File: src/rtl/display_scheduler_if.sv
// Bundle of the source digit buses, control levels and display outputs shared
// between the clock/alarm/stopwatch datapaths, the scheduler and the digit driver.
interface display_scheduler_if;
  logic        tick_1hz;
  logic        tick_blink;
  logic        btn_mode;
  logic        btn_ack;
  logic        set_active;
  logic        alarm_ring;
  logic        sw_running;
  logic [15:0] clk_op;
  logic [15:0] alarm_op;
  logic [15:0] sw_op;
  logic [15:0] op;
  logic [1:0]  op_mode;
  logic        blank;
  logic        ring_led;

  modport master (
    output tick_1hz, tick_blink, btn_mode, btn_ack, set_active, alarm_ring,
           sw_running, clk_op, alarm_op, sw_op,
    input  op, op_mode, blank, ring_led
  );

  modport slave (
    input  tick_1hz, tick_blink, btn_mode, btn_ack, set_active, alarm_ring,
           sw_running, clk_op, alarm_op, sw_op,
    output op, op_mode, blank, ring_led
  );
endinterface

File: src/rtl/display_scheduler.sv
// Chooses which source owns the 16-bit display: clock, alarm setting, stopwatch
// or a preemptive blinking alarm-ring view, with idle return and set deferral.
module display_scheduler #(
  parameter int unsigned TIMEOUT_S  = 10,
  parameter int unsigned RING_MAX_S = 60
) (
  input logic               clk,
  input logic               rst,
  display_scheduler_if.slave bus
);

  typedef enum logic [1:0] {
    S_CLOCK = 2'd0,
    S_ALARM = 2'd1,
    S_SW    = 2'd2,
    S_RING  = 2'd3
  } state_t;

  localparam logic [7:0] IDLE_LAST = 8'(TIMEOUT_S - 1);
  localparam logic [7:0] RING_LAST = 8'(RING_MAX_S - 1);

  state_t      state, state_next;
  state_t      saved_state, saved_next;
  logic [7:0]  idle_cnt, idle_next;
  logic [7:0]  ring_cnt, ring_cnt_next;
  logic        ring_pending, pending_next;
  logic        blank_q, blank_next;
  logic        ring_led_q;
  logic [15:0] op_q, op_sel;
  logic        btn_q, ack_q, ring_q, set_q;

  logic btn_rise, ack_rise, ring_rise, set_fall, idle_view;

  assign btn_rise  = bus.btn_mode   & ~btn_q;
  assign ack_rise  = bus.btn_ack    & ~ack_q;
  assign ring_rise = bus.alarm_ring & ~ring_q;
  assign set_fall  = ~bus.set_active & set_q;
  assign idle_view = (state == S_ALARM) || ((state == S_SW) && !bus.sw_running);

  function automatic state_t next_view(input state_t s);
    case (s)
      S_CLOCK: next_view = S_ALARM;
      S_ALARM: next_view = S_SW;
      default: next_view = S_CLOCK;
    endcase
  endfunction

  // NOTE: every variable gets a default at the top of always_comb so that no
  // path leaves it unassigned and infers a latch.
  always_comb begin
    state_next    = state;
    saved_next    = saved_state;
    idle_next     = idle_cnt;
    ring_cnt_next = ring_cnt;
    pending_next  = ring_pending;
    blank_next    = blank_q;

    if (state == S_RING) begin
      idle_next = 8'd0;
      if (ack_rise || !bus.alarm_ring ||
          (bus.tick_1hz && (ring_cnt == RING_LAST))) begin
        state_next    = saved_state;
        blank_next    = 1'b0;
        ring_cnt_next = 8'd0;
      end else begin
        if (bus.tick_1hz)   ring_cnt_next = ring_cnt + 8'd1;
        if (bus.tick_blink) blank_next    = ~blank_q;
      end
    end else begin
      if (ring_rise && bus.set_active) pending_next = 1'b1;

      // Ring preemption outranks the mode button; a deferred ring fires when
      // editing ends, but only if the alarm is still asserted.
      if ((ring_rise && !bus.set_active) ||
          (set_fall && ring_pending && bus.alarm_ring)) begin
        state_next    = S_RING;
        saved_next    = state;
        ring_cnt_next = 8'd0;
        blank_next    = 1'b0;
        pending_next  = 1'b0;
      end else if (set_fall && ring_pending) begin
        pending_next = 1'b0;
      end else if (!bus.set_active && btn_rise) begin
        state_next = next_view(state);
      end else if (!bus.set_active && idle_view && bus.tick_1hz &&
                   (idle_cnt == IDLE_LAST)) begin
        state_next = S_CLOCK;
      end

      if ((state_next != state) || bus.sw_running) begin
        idle_next = 8'd0;
      end else if (bus.set_active) begin
        idle_next = idle_cnt;
      end else if (btn_rise) begin
        idle_next = 8'd0;
      end else if (idle_view && bus.tick_1hz) begin
        idle_next = idle_cnt + 8'd1;
      end
    end
  end

  always_comb begin
    op_sel = bus.clk_op;
    case (state)
      S_CLOCK: op_sel = bus.clk_op;
      S_ALARM: op_sel = bus.alarm_op;
      S_SW:    op_sel = bus.sw_op;
      S_RING:  op_sel = bus.alarm_op;
      default: op_sel = bus.clk_op;
    endcase
  end

  // NOTE: sequential state uses non-blocking assignments so every register
  // samples pre-edge values regardless of statement order.
  always_ff @(posedge clk) begin
    if (rst) begin
      state        <= S_CLOCK;
      saved_state  <= S_CLOCK;
      idle_cnt     <= 8'd0;
      ring_cnt     <= 8'd0;
      ring_pending <= 1'b0;
      blank_q      <= 1'b0;
      ring_led_q   <= 1'b0;
      op_q         <= 16'd0;
      btn_q        <= 1'b0;
      ack_q        <= 1'b0;
      ring_q       <= 1'b0;
      set_q        <= 1'b0;
    end else begin
      state        <= state_next;
      saved_state  <= saved_next;
      idle_cnt     <= idle_next;
      ring_cnt     <= ring_cnt_next;
      ring_pending <= pending_next;
      blank_q      <= blank_next;
      ring_led_q   <= (state_next == S_RING);
      op_q         <= op_sel;
      btn_q        <= bus.btn_mode;
      ack_q        <= bus.btn_ack;
      ring_q       <= bus.alarm_ring;
      set_q        <= bus.set_active;
    end
  end

  assign bus.op       = op_q;
  assign bus.op_mode  = state;
  assign bus.blank    = blank_q;
  assign bus.ring_led = ring_led_q;

endmodule
File: src/flat_wrapper.sv
// flat-port wrapper written by rule: the top's interface ports become plain ports
module display_scheduler_flat 
#(
  parameter int unsigned TIMEOUT_S  = 10,
  parameter int unsigned RING_MAX_S = 60
)
  (clk, rst, bus_tick_1hz, bus_tick_blink, bus_btn_mode, bus_btn_ack, bus_set_active, bus_alarm_ring, bus_sw_running, bus_clk_op, bus_alarm_op, bus_sw_op, bus_op, bus_op_mode, bus_blank, bus_ring_led);
  display_scheduler_if bus_i ();
  input logic clk;
  input logic rst;
  input wire logic [$bits(bus_i.tick_1hz)-1:0] bus_tick_1hz;
  input wire logic [$bits(bus_i.tick_blink)-1:0] bus_tick_blink;
  input wire logic [$bits(bus_i.btn_mode)-1:0] bus_btn_mode;
  input wire logic [$bits(bus_i.btn_ack)-1:0] bus_btn_ack;
  input wire logic [$bits(bus_i.set_active)-1:0] bus_set_active;
  input wire logic [$bits(bus_i.alarm_ring)-1:0] bus_alarm_ring;
  input wire logic [$bits(bus_i.sw_running)-1:0] bus_sw_running;
  input wire logic [$bits(bus_i.clk_op)-1:0] bus_clk_op;
  input wire logic [$bits(bus_i.alarm_op)-1:0] bus_alarm_op;
  input wire logic [$bits(bus_i.sw_op)-1:0] bus_sw_op;
  output wire logic [$bits(bus_i.op)-1:0] bus_op;
  output wire logic [$bits(bus_i.op_mode)-1:0] bus_op_mode;
  output wire logic [$bits(bus_i.blank)-1:0] bus_blank;
  output wire logic [$bits(bus_i.ring_led)-1:0] bus_ring_led;
  assign bus_i.tick_1hz = bus_tick_1hz;
  assign bus_i.tick_blink = bus_tick_blink;
  assign bus_i.btn_mode = bus_btn_mode;
  assign bus_i.btn_ack = bus_btn_ack;
  assign bus_i.set_active = bus_set_active;
  assign bus_i.alarm_ring = bus_alarm_ring;
  assign bus_i.sw_running = bus_sw_running;
  assign bus_i.clk_op = bus_clk_op;
  assign bus_i.alarm_op = bus_alarm_op;
  assign bus_i.sw_op = bus_sw_op;
  assign bus_op = bus_i.op;
  assign bus_op_mode = bus_i.op_mode;
  assign bus_blank = bus_i.blank;
  assign bus_ring_led = bus_i.ring_led;
  display_scheduler #(.TIMEOUT_S(TIMEOUT_S), .RING_MAX_S(RING_MAX_S)) u_core (.clk(clk), .rst(rst), .bus(bus_i));
endmodule
File: config.mk
export PLATFORM = asap7
export DESIGN_NAME = display_scheduler_flat
export DESIGN_NICKNAME = d
export VERILOG_FILES = /design/src/rtl/display_scheduler_if.sv /design/src/rtl/display_scheduler.sv /design/src/flat_wrapper.sv
export SDC_FILE = /design/constraint.sdc
export NUM_CORES = 1
export LEC_CHECK = 0
export BUFFER_PORTS_ARGS = -buffer_cell BUFx2_ASAP7_75t_R
export CAP_MARGIN = 20
export CORE_ASPECT_RATIO = 0.5
export CORE_UTILIZATION = 40
export CORNER = BC
export DETAILED_ROUTE_END_ITERATION = 8
export PLACE_DENSITY = 0.7
export SYNTH_ARGS = -nofsm -noshare
export SYNTH_HDL_FRONTEND = slang
export SYNTH_SLANG_ARGS = --single-unit
export TNS_END_PERCENT = 20
File: constraint.sdc
# times in ps, capacitances in fF
create_clock -name clk -period 220 [get_ports clk]
set_clock_uncertainty 15 [all_clocks]
set_input_delay 0 -clock clk [delete_from_list [all_inputs] [get_ports clk]]
set_output_delay 0 -clock clk [all_outputs]
set_load 0.5 [all_outputs]
# == Word-level counts from Yosys, hierarchy flattened ==
# Index checks and enable logic that the tools add are counted.
# classes
addsub,2
n_eq_ne,9
n_mux,22
bitwise_logic,10
reduce_logical,30
# op_table
operator,count
8-bit 2-to-1 mux,6
16-bit case mux with 3 select lines,1
"8-bit by 1-bit adder with 8-bit output, second input constant",2
2-bit 2-to-1 mux,7
1-bit logical AND,11
2-bit AND reduction,5
"8-bit by 4-bit == test with 1-bit output, second input constant",1
"8-bit by 6-bit == test with 1-bit output, second input constant",1
1-bit 2-to-1 mux,7
"2-bit == test, second input constant",3
"3-bit != test, second input constant",2
1-bit inverter,6
1-bit logical OR,5
1-bit bitwise AND,4
2-bit case mux with 2 select lines,1
2-bit nonzero test,2
1-bit zero test,3
3-bit nonzero test,1
3-bit OR reduction,1
"2-bit by 1-bit == test with 1-bit output, second input constant",1
2-bit zero test,1
2-bit != test,1
2-bit OR reduction,1
# word_totals
register_bits,43
inputBits,57
output_inout_bits,20
elab_cells,85

# == Longest topological paths before layout ==
# Gate-level depths: netlist of the first run.
# depth
word_depth,14
mapped_depth,8
ltp_nobuf,6

# == Worst setup path after synthesis of the first run ==
# OpenSTA, ideal clock, no wires.
# synth_path
kind,reg2reg
startpoint,register u_core.ring_pending
endpoint,register u_core.ring_cnt[7]
setup_ps,15.2
t_arrival_ps,181.0
required_ps,189.8
path_slack_ps,8.7
stages_incl_launch_ff,8
n_path_buf,1
period_less_slack_ps,211.3
path_cell_list,DFFHQNx1 > NOR2x1 > OA211x2 > BUFx6f > OAI22x1 > OR4x2 > OAI21x1 > OA211x2
# synth_between
elab_chain_cells,5
# synth_rtl
element,line,text
from (decl),display_scheduler.sv:26,"logic ring_pending, pending_next;"
from (signal assigned),display_scheduler.sv:134,ring_pending <= pending_next;
1-bit logical AND (2 in a row),display_scheduler.sv:75,(set_fall && ring_pending && bus.alarm_ring)) begin
1-bit logical OR,display_scheduler.sv:74,if ((ring_rise && !bus.set_active) ||
2-bit nonzero test (no source line),n/a,
2-bit AND reduction (no source line),n/a,
to (signal assigned),display_scheduler.sv:133,ring_cnt <= ring_cnt_next;
to (decl),display_scheduler.sv:25,"logic [7:0] ring_cnt, ring_cnt_next;"
# No other way between the ends.
# A chain may end at the register's enable or synchronous reset.

# == Final worst setup path of the first run ==
# layout_path
startpoint,"register u_core.state[0], in the netlist u_core.bus.op_mode[0]"
endpoint,register u_core.ring_cnt[7]
# layout_between
elab_chain_cells,3
word_cells_on_any_way,5
classes_between,2 x eq/ne; 1 x mux; 2 x reduce/logical
# layout_rtl
element,line,text
from (decl),display_scheduler.sv:22,"state_t state, state_next;"
from (signal assigned),display_scheduler.sv:130,state <= state_next;
2-bit == test *,display_scheduler.sv:58,if (state == S_RING) begin
3-bit != test (no source line) / 2-bit nonzero test (equally long branches),n/a,
2-bit AND reduction (no source line),n/a,
# Mark *: on every way between the ends. The rest lies on a longest branch, timed or not.

==> results of run 1 <==
[flip-flops by register name (all words and copies together) (netlist names)]
signal and count:
u_core.bus.op 16, u_core.idle_cnt 8, u_core.ring_cnt 8, u_core.bus.op_mode 2
u_core.saved_state 2, u_core.ack_q 1, u_core.btn_q 1, u_core.bus.blank 1
u_core.bus.ring_led 1, u_core.ring_pending 1, u_core.ring_q 1, u_core.set_q 1
[worst paths after layout]
| kind | slack [ps] | depth (start not counted) | start | endpoint |
|---|---|---|---|---|
| setup / recovery | 10 | 7 | u_core.bus.op_mode[0] | u_core.ring_cnt[7] |
| hold / removal | 2 | 5 | bus_alarm_op[5] | u_core.bus.op[5] |
| setup reg to reg | 10 | 7 | u_core.bus.op_mode[0] | u_core.ring_cnt[7] |
| hold reg to reg | 31 | 2 | u_core.ring_cnt[5] | u_core.ring_cnt[5] |
[worst min-delay path: stages]
cell and delay (ps):
BUFx2 10, BUFx2 12, OR2x2 14, OA211x2 22
BUFx2 13
[area by class of cell]
type	count	area, um^2	area share, %
Timing Repair Buffer	199	14.76	30.75
Clock buffer	6	0.5832	1.215
Multi-Input combinational cell	172	17.19	35.82
Sequential cell	43	12.54	26.13
Inverter	33	1.502	3.130
Tap cell	46	1.341	2.796
Clock inverter	1	0.07290	0.1519
[metal layers]
metal | vias to the layer above | wire (um) | global-route usage [%]
M5 | 0 | 58 | 3.979
M4 | 64 | 83 | 2.313
M1 | 1261 | - | -
M6 | 0 | 0 | 0
M2 | 1513 | 265 | 15.43
M7 | - | 0 | 0
M3 | 216 | 384 | 16.86
[cells in the mapped netlist, drive strengths merged (5+ instances only)]
library cell / number
AND2: 26
AND3: 13
AND4: 5
AO21: 27
BUF: 13
DFFHQN: 43
INV: 33
NAND2: 12
NOR2: 6
OA211: 20
OAI21: 7
OR2: 22
OR3: 10
[report_power, final]
part | switching [uW] | total [uW] | internal [uW]
logic | 85.0 | 226 | 141
registers | 9.75 | 329 | 320
clock network | 93.3 | 156 | 63.0
total | 188 | 712 | 524
[metrics by stage]
step	std cells	util (%)	total power, uW	worst slack (ps)
after floorplan	261	-	452.8	8.741
after global placement	382	49.69	503.3	12.40
after detailed placement	382	49.69	504.7	10.27
after CTS	490	59.87	705.5	3.699
after global routing	500	60.89	729.2	6.340
final	500	60.89	711.7	9.616
[logic make-up (layout without fill, tap and decap cells)]
| group | Yosys count | count (layout) | synth area share [%] |
|---|---|---|---|
| and+or+nand+nor | 102 | 102 | 29.12 |
| AOI/OAI and AO/OA | 65 | 65 | 21.38 |
| buffers and inverters | 46 | 239 | 8.236 |
| DFF | 43 | 43 | 38.70 |
| xor gates and xnor gates | 5 | 5 | 2.565 |
[what timing repair did]
action / CTS / global route
endpoints found under the setup margin: 0 / 1
setup buffers: 0 / 1
endpoints found under the hold margin: 41 / 9
hold buffers: 101 / 9
==> flow_metrics.py, run 1 <==
metrics = {
    "outcome": {
        "status": "finished, final reports clean",
    },
    "worst_setup_path": {
        "crit_family": "simple AND/OR/NAND/NOR gates",
        "start_kind": "register",
        "max_stage_delay_ps": 49,
        "crit_required_ps": 240,
        "worstPathCellList": "OR2x2 > OR3x1 > OAI22x1 > BUFx6f > OR4x2 > OAI21x1 > OA211x2",
        "end_kind": "register",
        "slowest_stage": "DFFHQNx1",
        "critPathKind": "register to register",
        "path_max_fanout": 6,
        "arrival_ps": 231,
        "crit_buf_inv": 1,
    },
    "place": {
        "gp_congestion": 0.5419,
        "hpwlAfterDp_um": 539.9,
        "dpl_cell_area_um2": 39.16,
        "portBuffers": 76,
    },
    "layout": {
        "antennaDiodeCount": 0,
        "finalInstanceArea_um2": 47.98,
        "fin_nets": 511,
        "drive_gt1_share_pct": 63.66,
        "num-fill-cells": 378,
        "final_cell_mix": "BUFx2 (187), DFFHQNx1 (43), INVx1 (30), AO21x1 (26), AND2x2 (25)",
        "final_common_cell": "BUFx2",
        "syn2layout_area_growth_pct": 48.11,
    },
    "sta": {
        "timing.final.crit_share_pct": 95.63,
        "holdWs_ps": 2.006,
        "slew_violations": 0,
        "setup_viol": 0,
        "period_needed_ps": 210.4,
        "rsz0062_at_grt": "no",
        "final_hold_viol_count": 0,
        "slew_headroom_pct": 83.59,
        "worst_pin_slew_ps": 52.52,
        "setup_tns_ps": 0,
        "max_freq_ghz": 4.753,
    },
    "drt": {
        "drtAntennaViolNets": 0,
        "wire_per_inst_um": 1.584,
        "dr.pass1.iters": 4,
        "viasPerCell": 6.108,
        "drc_errors": 0,
        "totalWireLength_um": 792,
        "first_iter_violations": 92,
        "vias": 3054,
    },
    "yosys": {
        "yosys.cell_types.count": 34,
        "dominantRegCellSynth": "DFFHQNx1",
        "ys_warn_count": 1,
        "synthCells": 261,
        "async_flop_share_pct": 0,
        "avgSynthCellArea_um2": 0.1241,
        "netlist_area_um2": 32.40,
        "ys_seq_area_share_pct": 38.70,
        "yosys.area.top_type_share_pct": 38.70,
        "synth_area_leader_cell": "DFFHQNx1",
        "synthTopCellsByArea": "DFFHQNx1 (39%), OA211x2 (7.2%), AO21x1 (7.0%), AND2x2 (6.8%), OR2x2 (5.9%)",
        "synth_nets": 318,
        "ys_seq_elements": 43,
    },
    "floorplan": {
        "core.rowCount": 23,
        "die_y_um": 8.364,
        "ios": 77,
        "initial_utilization_pct": 41.11,
        "die_x_um": 14.73,
        "core_area_um2": 78.80,
        "die_area_um2": 123.2,
    },
    "global_route": {
        "first_global_vias": 3016,
        "overflow": 0,
        "grt_pass1_wl_um": 1251,
        "grt.total_usage_pct": 7.899,
        "grt_max_degree": 19,
    },
    "clocking": {
        "h-tree-depth": 2,
        "cts_resized": 0,
        "numCtsBuffers": 5,
        "cts_root_buf": "BUFx4",
        "cts_buffer_depth": 2,
        "clkTransAtPathRegs_ps": 18,
        "clk_latency_ps": 42,
        "clock_sinks": 43,
        "tritoncts": "done",
    },
    "power_and_ir_drop": {
        "powerDensity_nw_per_um2": 14830,
        "cellLeakagePower_uw": 0.03054,
        "vdd_drop_max_uv": 6061,
    },
    "job": {
        "drv_cap": 0,
    },
    "hold_path": {
        "hold_class": "primary input to register",
    },
}
Power figures use the tool's default switching activity.
==> run 2: changes to the inputs <==
CORE_ASPECT_RATIO = 1.4   (was 0.5)
==> run 2 against run 1 <==
Against the previous run: clock-buffer cell count is 1 higher; non-clock buffer count is 5 lower; critical endpoint is now u_core.ring_cnt[1]; final area is 1.2% higher.
==> flow_metrics.py, run 2 (synthesis gave the netlist of run 1 again) <==
metrics = {
    "global_route": {
        "grt_max_degree": 25,
        "first_global_vias": 3004,
        "grt_pass1_wl_um": 1247,
        "overflow": 0,
        "grt.total_usage_pct": 7.869,
    },
    "power_and_ir_drop": {
        "cellLeakagePower_uw": 0.03017,
        "vdd_drop_max_uv": 5001,
        "sw_frac_of_total_pct": 26.35,
        "p_sw_uw": 189.3,
        "power_frac_seq_pct": 45.7,
        "pwr-share-comb_pct": 30.9,
        "powerDensity_nw_per_um2": 14800,
        "power.clock.fraction_pct": 23.4,
        "internal-power_uw": 529.1,
    },
    "floorplan": {
        "core_area_um2": 79.61,
        "die_x_um": 9.606,
        "die_area_um2": 121.5,
        "core.rowCount": 39,
        "initial_utilization_pct": 40.70,
        "ios": 77,
        "die_y_um": 12.65,
    },
    "layout": {
        "antennaDiodeCount": 0,
        "finalInstanceArea_um2": 48.55,
        "drive_gt1_share_pct": 63.25,
        "num-fill-cells": 423,
        "largest_reg_flops": 16,
        "final_common_cell": "BUFx2",
        "syn2layout_area_growth_pct": 49.86,
        "final_cell_mix": "BUFx2 (190), DFFHQNx1 (43), INVx1 (30), AO21x1 (26), AND2x2 (25)",
        "fin_nets": 506,
        "fin_util_pct": 60.99,
    },
    "sta": {
        "slew_violations": 0,
        "setup_tns_ps": 0,
        "period_needed_ps": 210.7,
        "setup_slack_ps": 9.279,
        "max_freq_ghz": 4.746,
        "worst_pin_slew_ps": 55.76,
        "timing.final.crit_share_pct": 95.78,
        "holdWs_ps": 0.5185,
        "slew_headroom_pct": 82.57,
        "rsz0062_at_grt": "no",
        "setup_viol": 0,
        "final_hold_viol_count": 0,
    },
    "place": {
        "hpwlAfterDp_um": 519.6,
        "gp_congestion": 0.5041,
        "place_ws_ps": 8.089,
        "portBuffers": 76,
        "dpl_cell_area_um2": 39.89,
    },
    "clocking": {
        "clock_sinks": 43,
        "clkTransAtPathRegs_ps": 27,
        "tritoncts": "done",
        "numCtsBuffers": 5,
        "cts_setup_buffers": 0,
        "cts_root_buf": "BUFx2",
        "cts_buffer_depth": 2,
        "clk_latency_ps": 41,
        "h-tree-depth": 2,
    },
    "drt": {
        "vias": 2996,
        "drt-m2-wl_um": 263,
        "wire_per_inst_um": 1.491,
        "first_iter_violations": 20,
        "drtAntennaViolNets": 0,
        "wl_m3_um": 409,
        "drc_errors": 0,
        "viasPerCell": 5.685,
        "dr.pass1.iters": 3,
        "m4_length_um": 62,
        "totalWireLength_um": 786,
    },
    "outcome": {
        "status": "finished, final reports clean",
    },
    "worst_setup_path": {
        "end_kind": "register",
        "path_max_fanout": 9,
        "critPathKind": "register to register",
        "ff2ff_setup_slack_ps": 9,
        "arrival_ps": 228,
        "crit_required_ps": 237,
        "start_kind": "register",
    },
    "hold_path": {
        "hold_class": "primary input to register",
    },
    "job": {
        "drv_cap": 0,
    },
}
run 2: worst max-delay path, cell delays in order, from the launching register on:
cell	delay, ps
DFFHQNx1	50
OR2x2	24
OR3x1	25
OAI22x1	29
INVx2	9
AOI21x1	25
OA211x2	26
run 2: power by group through the flow:
stage	registers [uW]	clock network, uW	logic (uW)
after floorplan	339	0	114
after global placement	340	0	162
after detailed placement	340	0	163
after CTS	328	167	217
after global routing	330	175	232
final	329	168	222
run 2: stage by stage:
stage,power [uW],std cells
floorplan,452.8,261
global placement,501.5,411
detailed placement,502.6,411
CTS,712.6,519
global route,736.8,527
finish,718.4,527
run 2: what timing repair did:
action	in CTS	in global routing
endpoints found under the hold margin	42	8
resized for setup	0	0
hold buffers	101	8
run 2: worst paths after layout:
| check | start | endpoint | depth (start not counted) |
|---|---|---|---|
| worst min register to register | u_core.ring_cnt[5] | u_core.ring_cnt[5] | 2 |
| worst max-delay path | u_core.bus.op_mode[0] | u_core.ring_cnt[1] | 6 |
| worst min-delay path | bus_tick_blink | u_core.bus.blank | 6 |
| worst max register to register | u_core.bus.op_mode[0] | u_core.ring_cnt[1] | 6 |
run 2: area by class of cell:
| cell class | count | area, um^2 | area share (%) |
|---|---|---|---|
| multi-input combinational | 172 | 17.19 | 35.41 |
| inverter | 33 | 1.502 | 3.093 |
| tap | 78 | 2.274 | 4.685 |
| sequential | 43 | 12.54 | 25.83 |
| clock buffer | 7 | 0.7144 | 1.471 |
| timing repair buffer | 194 | 14.33 | 29.52 |
run 2: layer usage:
metal	vias up	track usage [%]	part of all wire [%]
M3	144	18.08	52
M6	4	0	0
M1	1251	-	-
M4	51	2.281	7.9
M5	4	3.235	6.4
M7	-	0	0
M2	1542	14.32	33
==> run 3: changes to the inputs <==
RECOVER_POWER = 100   (was default)
==> run 3 against run 2 <==
Against the previous run: flip-flop and latch count is the same; clock-buffer cell count is the same; first-iteration DRC count grew 15%; fmax is essentially flat; via count shrank 0.93%; critical path depth is the same; combinational power is essentially flat; cell count is the same; critical endpoint unchanged; largest cell class unchanged.
==> flow_metrics.py, run 3 (synthesis gave the netlist of run 1 again) <==
metrics = {
    "layout": {
        "final_cell_mix": "BUFx2 (194), DFFHQNx1 (43), INVx1 (31), AO21x1 (26), AND2x2 (25)",
        "drive_gt1_share_pct": 62.81,
        "fin_util_pct": 60.88,
        "largest_reg_flops": 16,
        "antennaDiodeCount": 0,
        "syn2layout_area_growth_pct": 49.59,
        "final_common_cell": "BUFx2",
        "fin_nets": 506,
    },
    "sta": {
        "rsz0062_at_grt": "no",
        "slew_headroom_pct": 82.74,
        "final_hold_viol_count": 0,
        "worst_pin_slew_ps": 55.22,
        "timing.final.crit_share_pct": 95.75,
        "max_freq_ghz": 4.747,
        "slew_violations": 0,
        "setup_viol": 0,
        "setup_tns_ps": 0,
        "period_needed_ps": 210.7,
        "setup_slack_ps": 9.349,
    },
    "drt": {
        "vias": 2968,
        "drc_errors": 0,
        "drtAntennaViolNets": 0,
        "wire_per_inst_um": 1.490,
        "dr.pass1.iters": 3,
        "first_iter_violations": 23,
        "totalWireLength_um": 785,
        "viasPerCell": 5.632,
    },
    "power_and_ir_drop": {
        "powerDensity_nw_per_um2": 14800,
        "p_total_uw": 717.3,
        "vdd_drop_max_uv": 5000,
        "cellLeakagePower_uw": 0.02999,
    },
    "clocking": {
        "numCtsBuffers": 5,
        "tritoncts": "done",
        "cts_root_buf": "BUFx2",
        "clkTransAtPathRegs_ps": 26,
        "clk_latency_ps": 41,
        "cts_setup_buffers": 0,
        "cts_resized": 0,
        "cts_buffer_depth": 2,
        "clock_sinks": 43,
        "ctsHoldBuffers": 101,
        "h-tree-depth": 2,
    },
    "outcome": {
        "status": "finished, final reports clean",
    },
    "hold_path": {
        "hold_depth": 6,
        "hold_class": "primary input to register",
        "hp-start": "bus_tick_blink",
        "min_to": "u_core.bus.blank",
    },
    "floorplan": {
        "core.rowCount": 39,
        "initial_utilization_pct": 40.70,
        "core_area_um2": 79.61,
        "ios": 77,
        "die_x_um": 9.606,
        "die_area_um2": 121.5,
        "die_y_um": 12.65,
    },
    "global_route": {
        "first_global_vias": 3004,
        "overflow": 0,
        "grt_pass1_wl_um": 1247,
        "grt.total_usage_pct": 7.869,
        "grt_max_degree": 25,
    },
    "worst_setup_path": {
        "ff2ff_setup_slack_ps": 9,
        "reg2regPathDepth": 6,
        "start_kind": "register",
        "slowest_stage": "DFFHQNx1",
        "r2r-start": "u_core.bus.op_mode[0]",
        "max_stage_delay_ps": 50,
        "critPathKind": "register to register",
        "path_max_fanout": 9,
        "crit_required_ps": 237,
        "end_kind": "register",
        "r2r-end": "u_core.ring_cnt[1]",
        "arrival_ps": 228,
        "worstPathCellList": "OR2x2 > OR3x1 > OAI22x1 > INVx2 > AOI21x1 > OA211x2",
    },
    "place": {
        "gp_congestion": 0.5041,
        "portBuffers": 76,
        "place_ws_ps": 8.089,
        "hpwlAfterDp_um": 519.6,
    },
    "job": {
        "drv_cap": 0,
    },
}
==> run 3: area by class of cell <==
type | instances | area [um^2]
fill | 428 | 31.14
multi-input combinational | 172 | 17.18
timing repair buffer | 194 | 14.27
sequential | 43 | 12.54
tap | 78 | 2.274
inverter | 33 | 1.487
clock buffer | 7 | 0.7144
==> run 3: how the worst max path moves through the flow <==
| stage | end | slack [ps] | depth (start not counted) | start |
|---|---|---|---|---|
| after floorplan | u_core.ring_cnt[7] | 9 | 7 | u_core.ring_pending |
| after global placement | u_core.ring_cnt[1] | 9 | 6 | u_core.bus.op_mode[0] |
| after detailed placement | u_core.ring_cnt[7] | 8 | 6 | u_core.bus.op_mode[0] |
| after CTS | u_core.ring_cnt[1] | 9 | 6 | u_core.bus.op_mode[0] |
| after global routing | u_core.idle_cnt[1] | 3 | 8 | u_core.ring_pending |
| final | u_core.ring_cnt[1] | 9 | 6 | u_core.bus.op_mode[0] |
==> run 3: report_power, final <==
| group | switching (uW) | internal, uW |
|---|---|---|
| logic | 84.1 | 137 |
| clock network | 95.3 | 72.5 |
| registers | 9.68 | 319 |
==> run 3: routing by layer <==
layer  GRT usage, %  routed length [um]  vias to the layer above
M1                -                   -                     1251
M2            14.32                 260                     1514
M3            18.08                 409                      144
M4            2.281                  64                       51
M5            3.235                  50                        4
M6                0                   0                        4
M7                0                   0                        -
==> run 3: worst max-delay path: cells and delay by family (launching register included) <==
kind / cells / cell delay, ps
flops: 1 / 50
simple gates: 2 / 49
compound gates: 3 / 79
buf+inv: 1 / 9
==> run 3: stage by stage <==
stage / std cells / instance area [um^2] / hold WS [ps]
after floorplan: 261 / 32.40 / -12.05
after global placement: 411 / 39.89 / 0.9938
after detailed placement: 411 / 39.89 / 1.044
after CTS: 519 / 47.97 / -8.854
after global routing: 527 / 48.46 / 0.8196
final: 527 / 48.46 / 0.4866
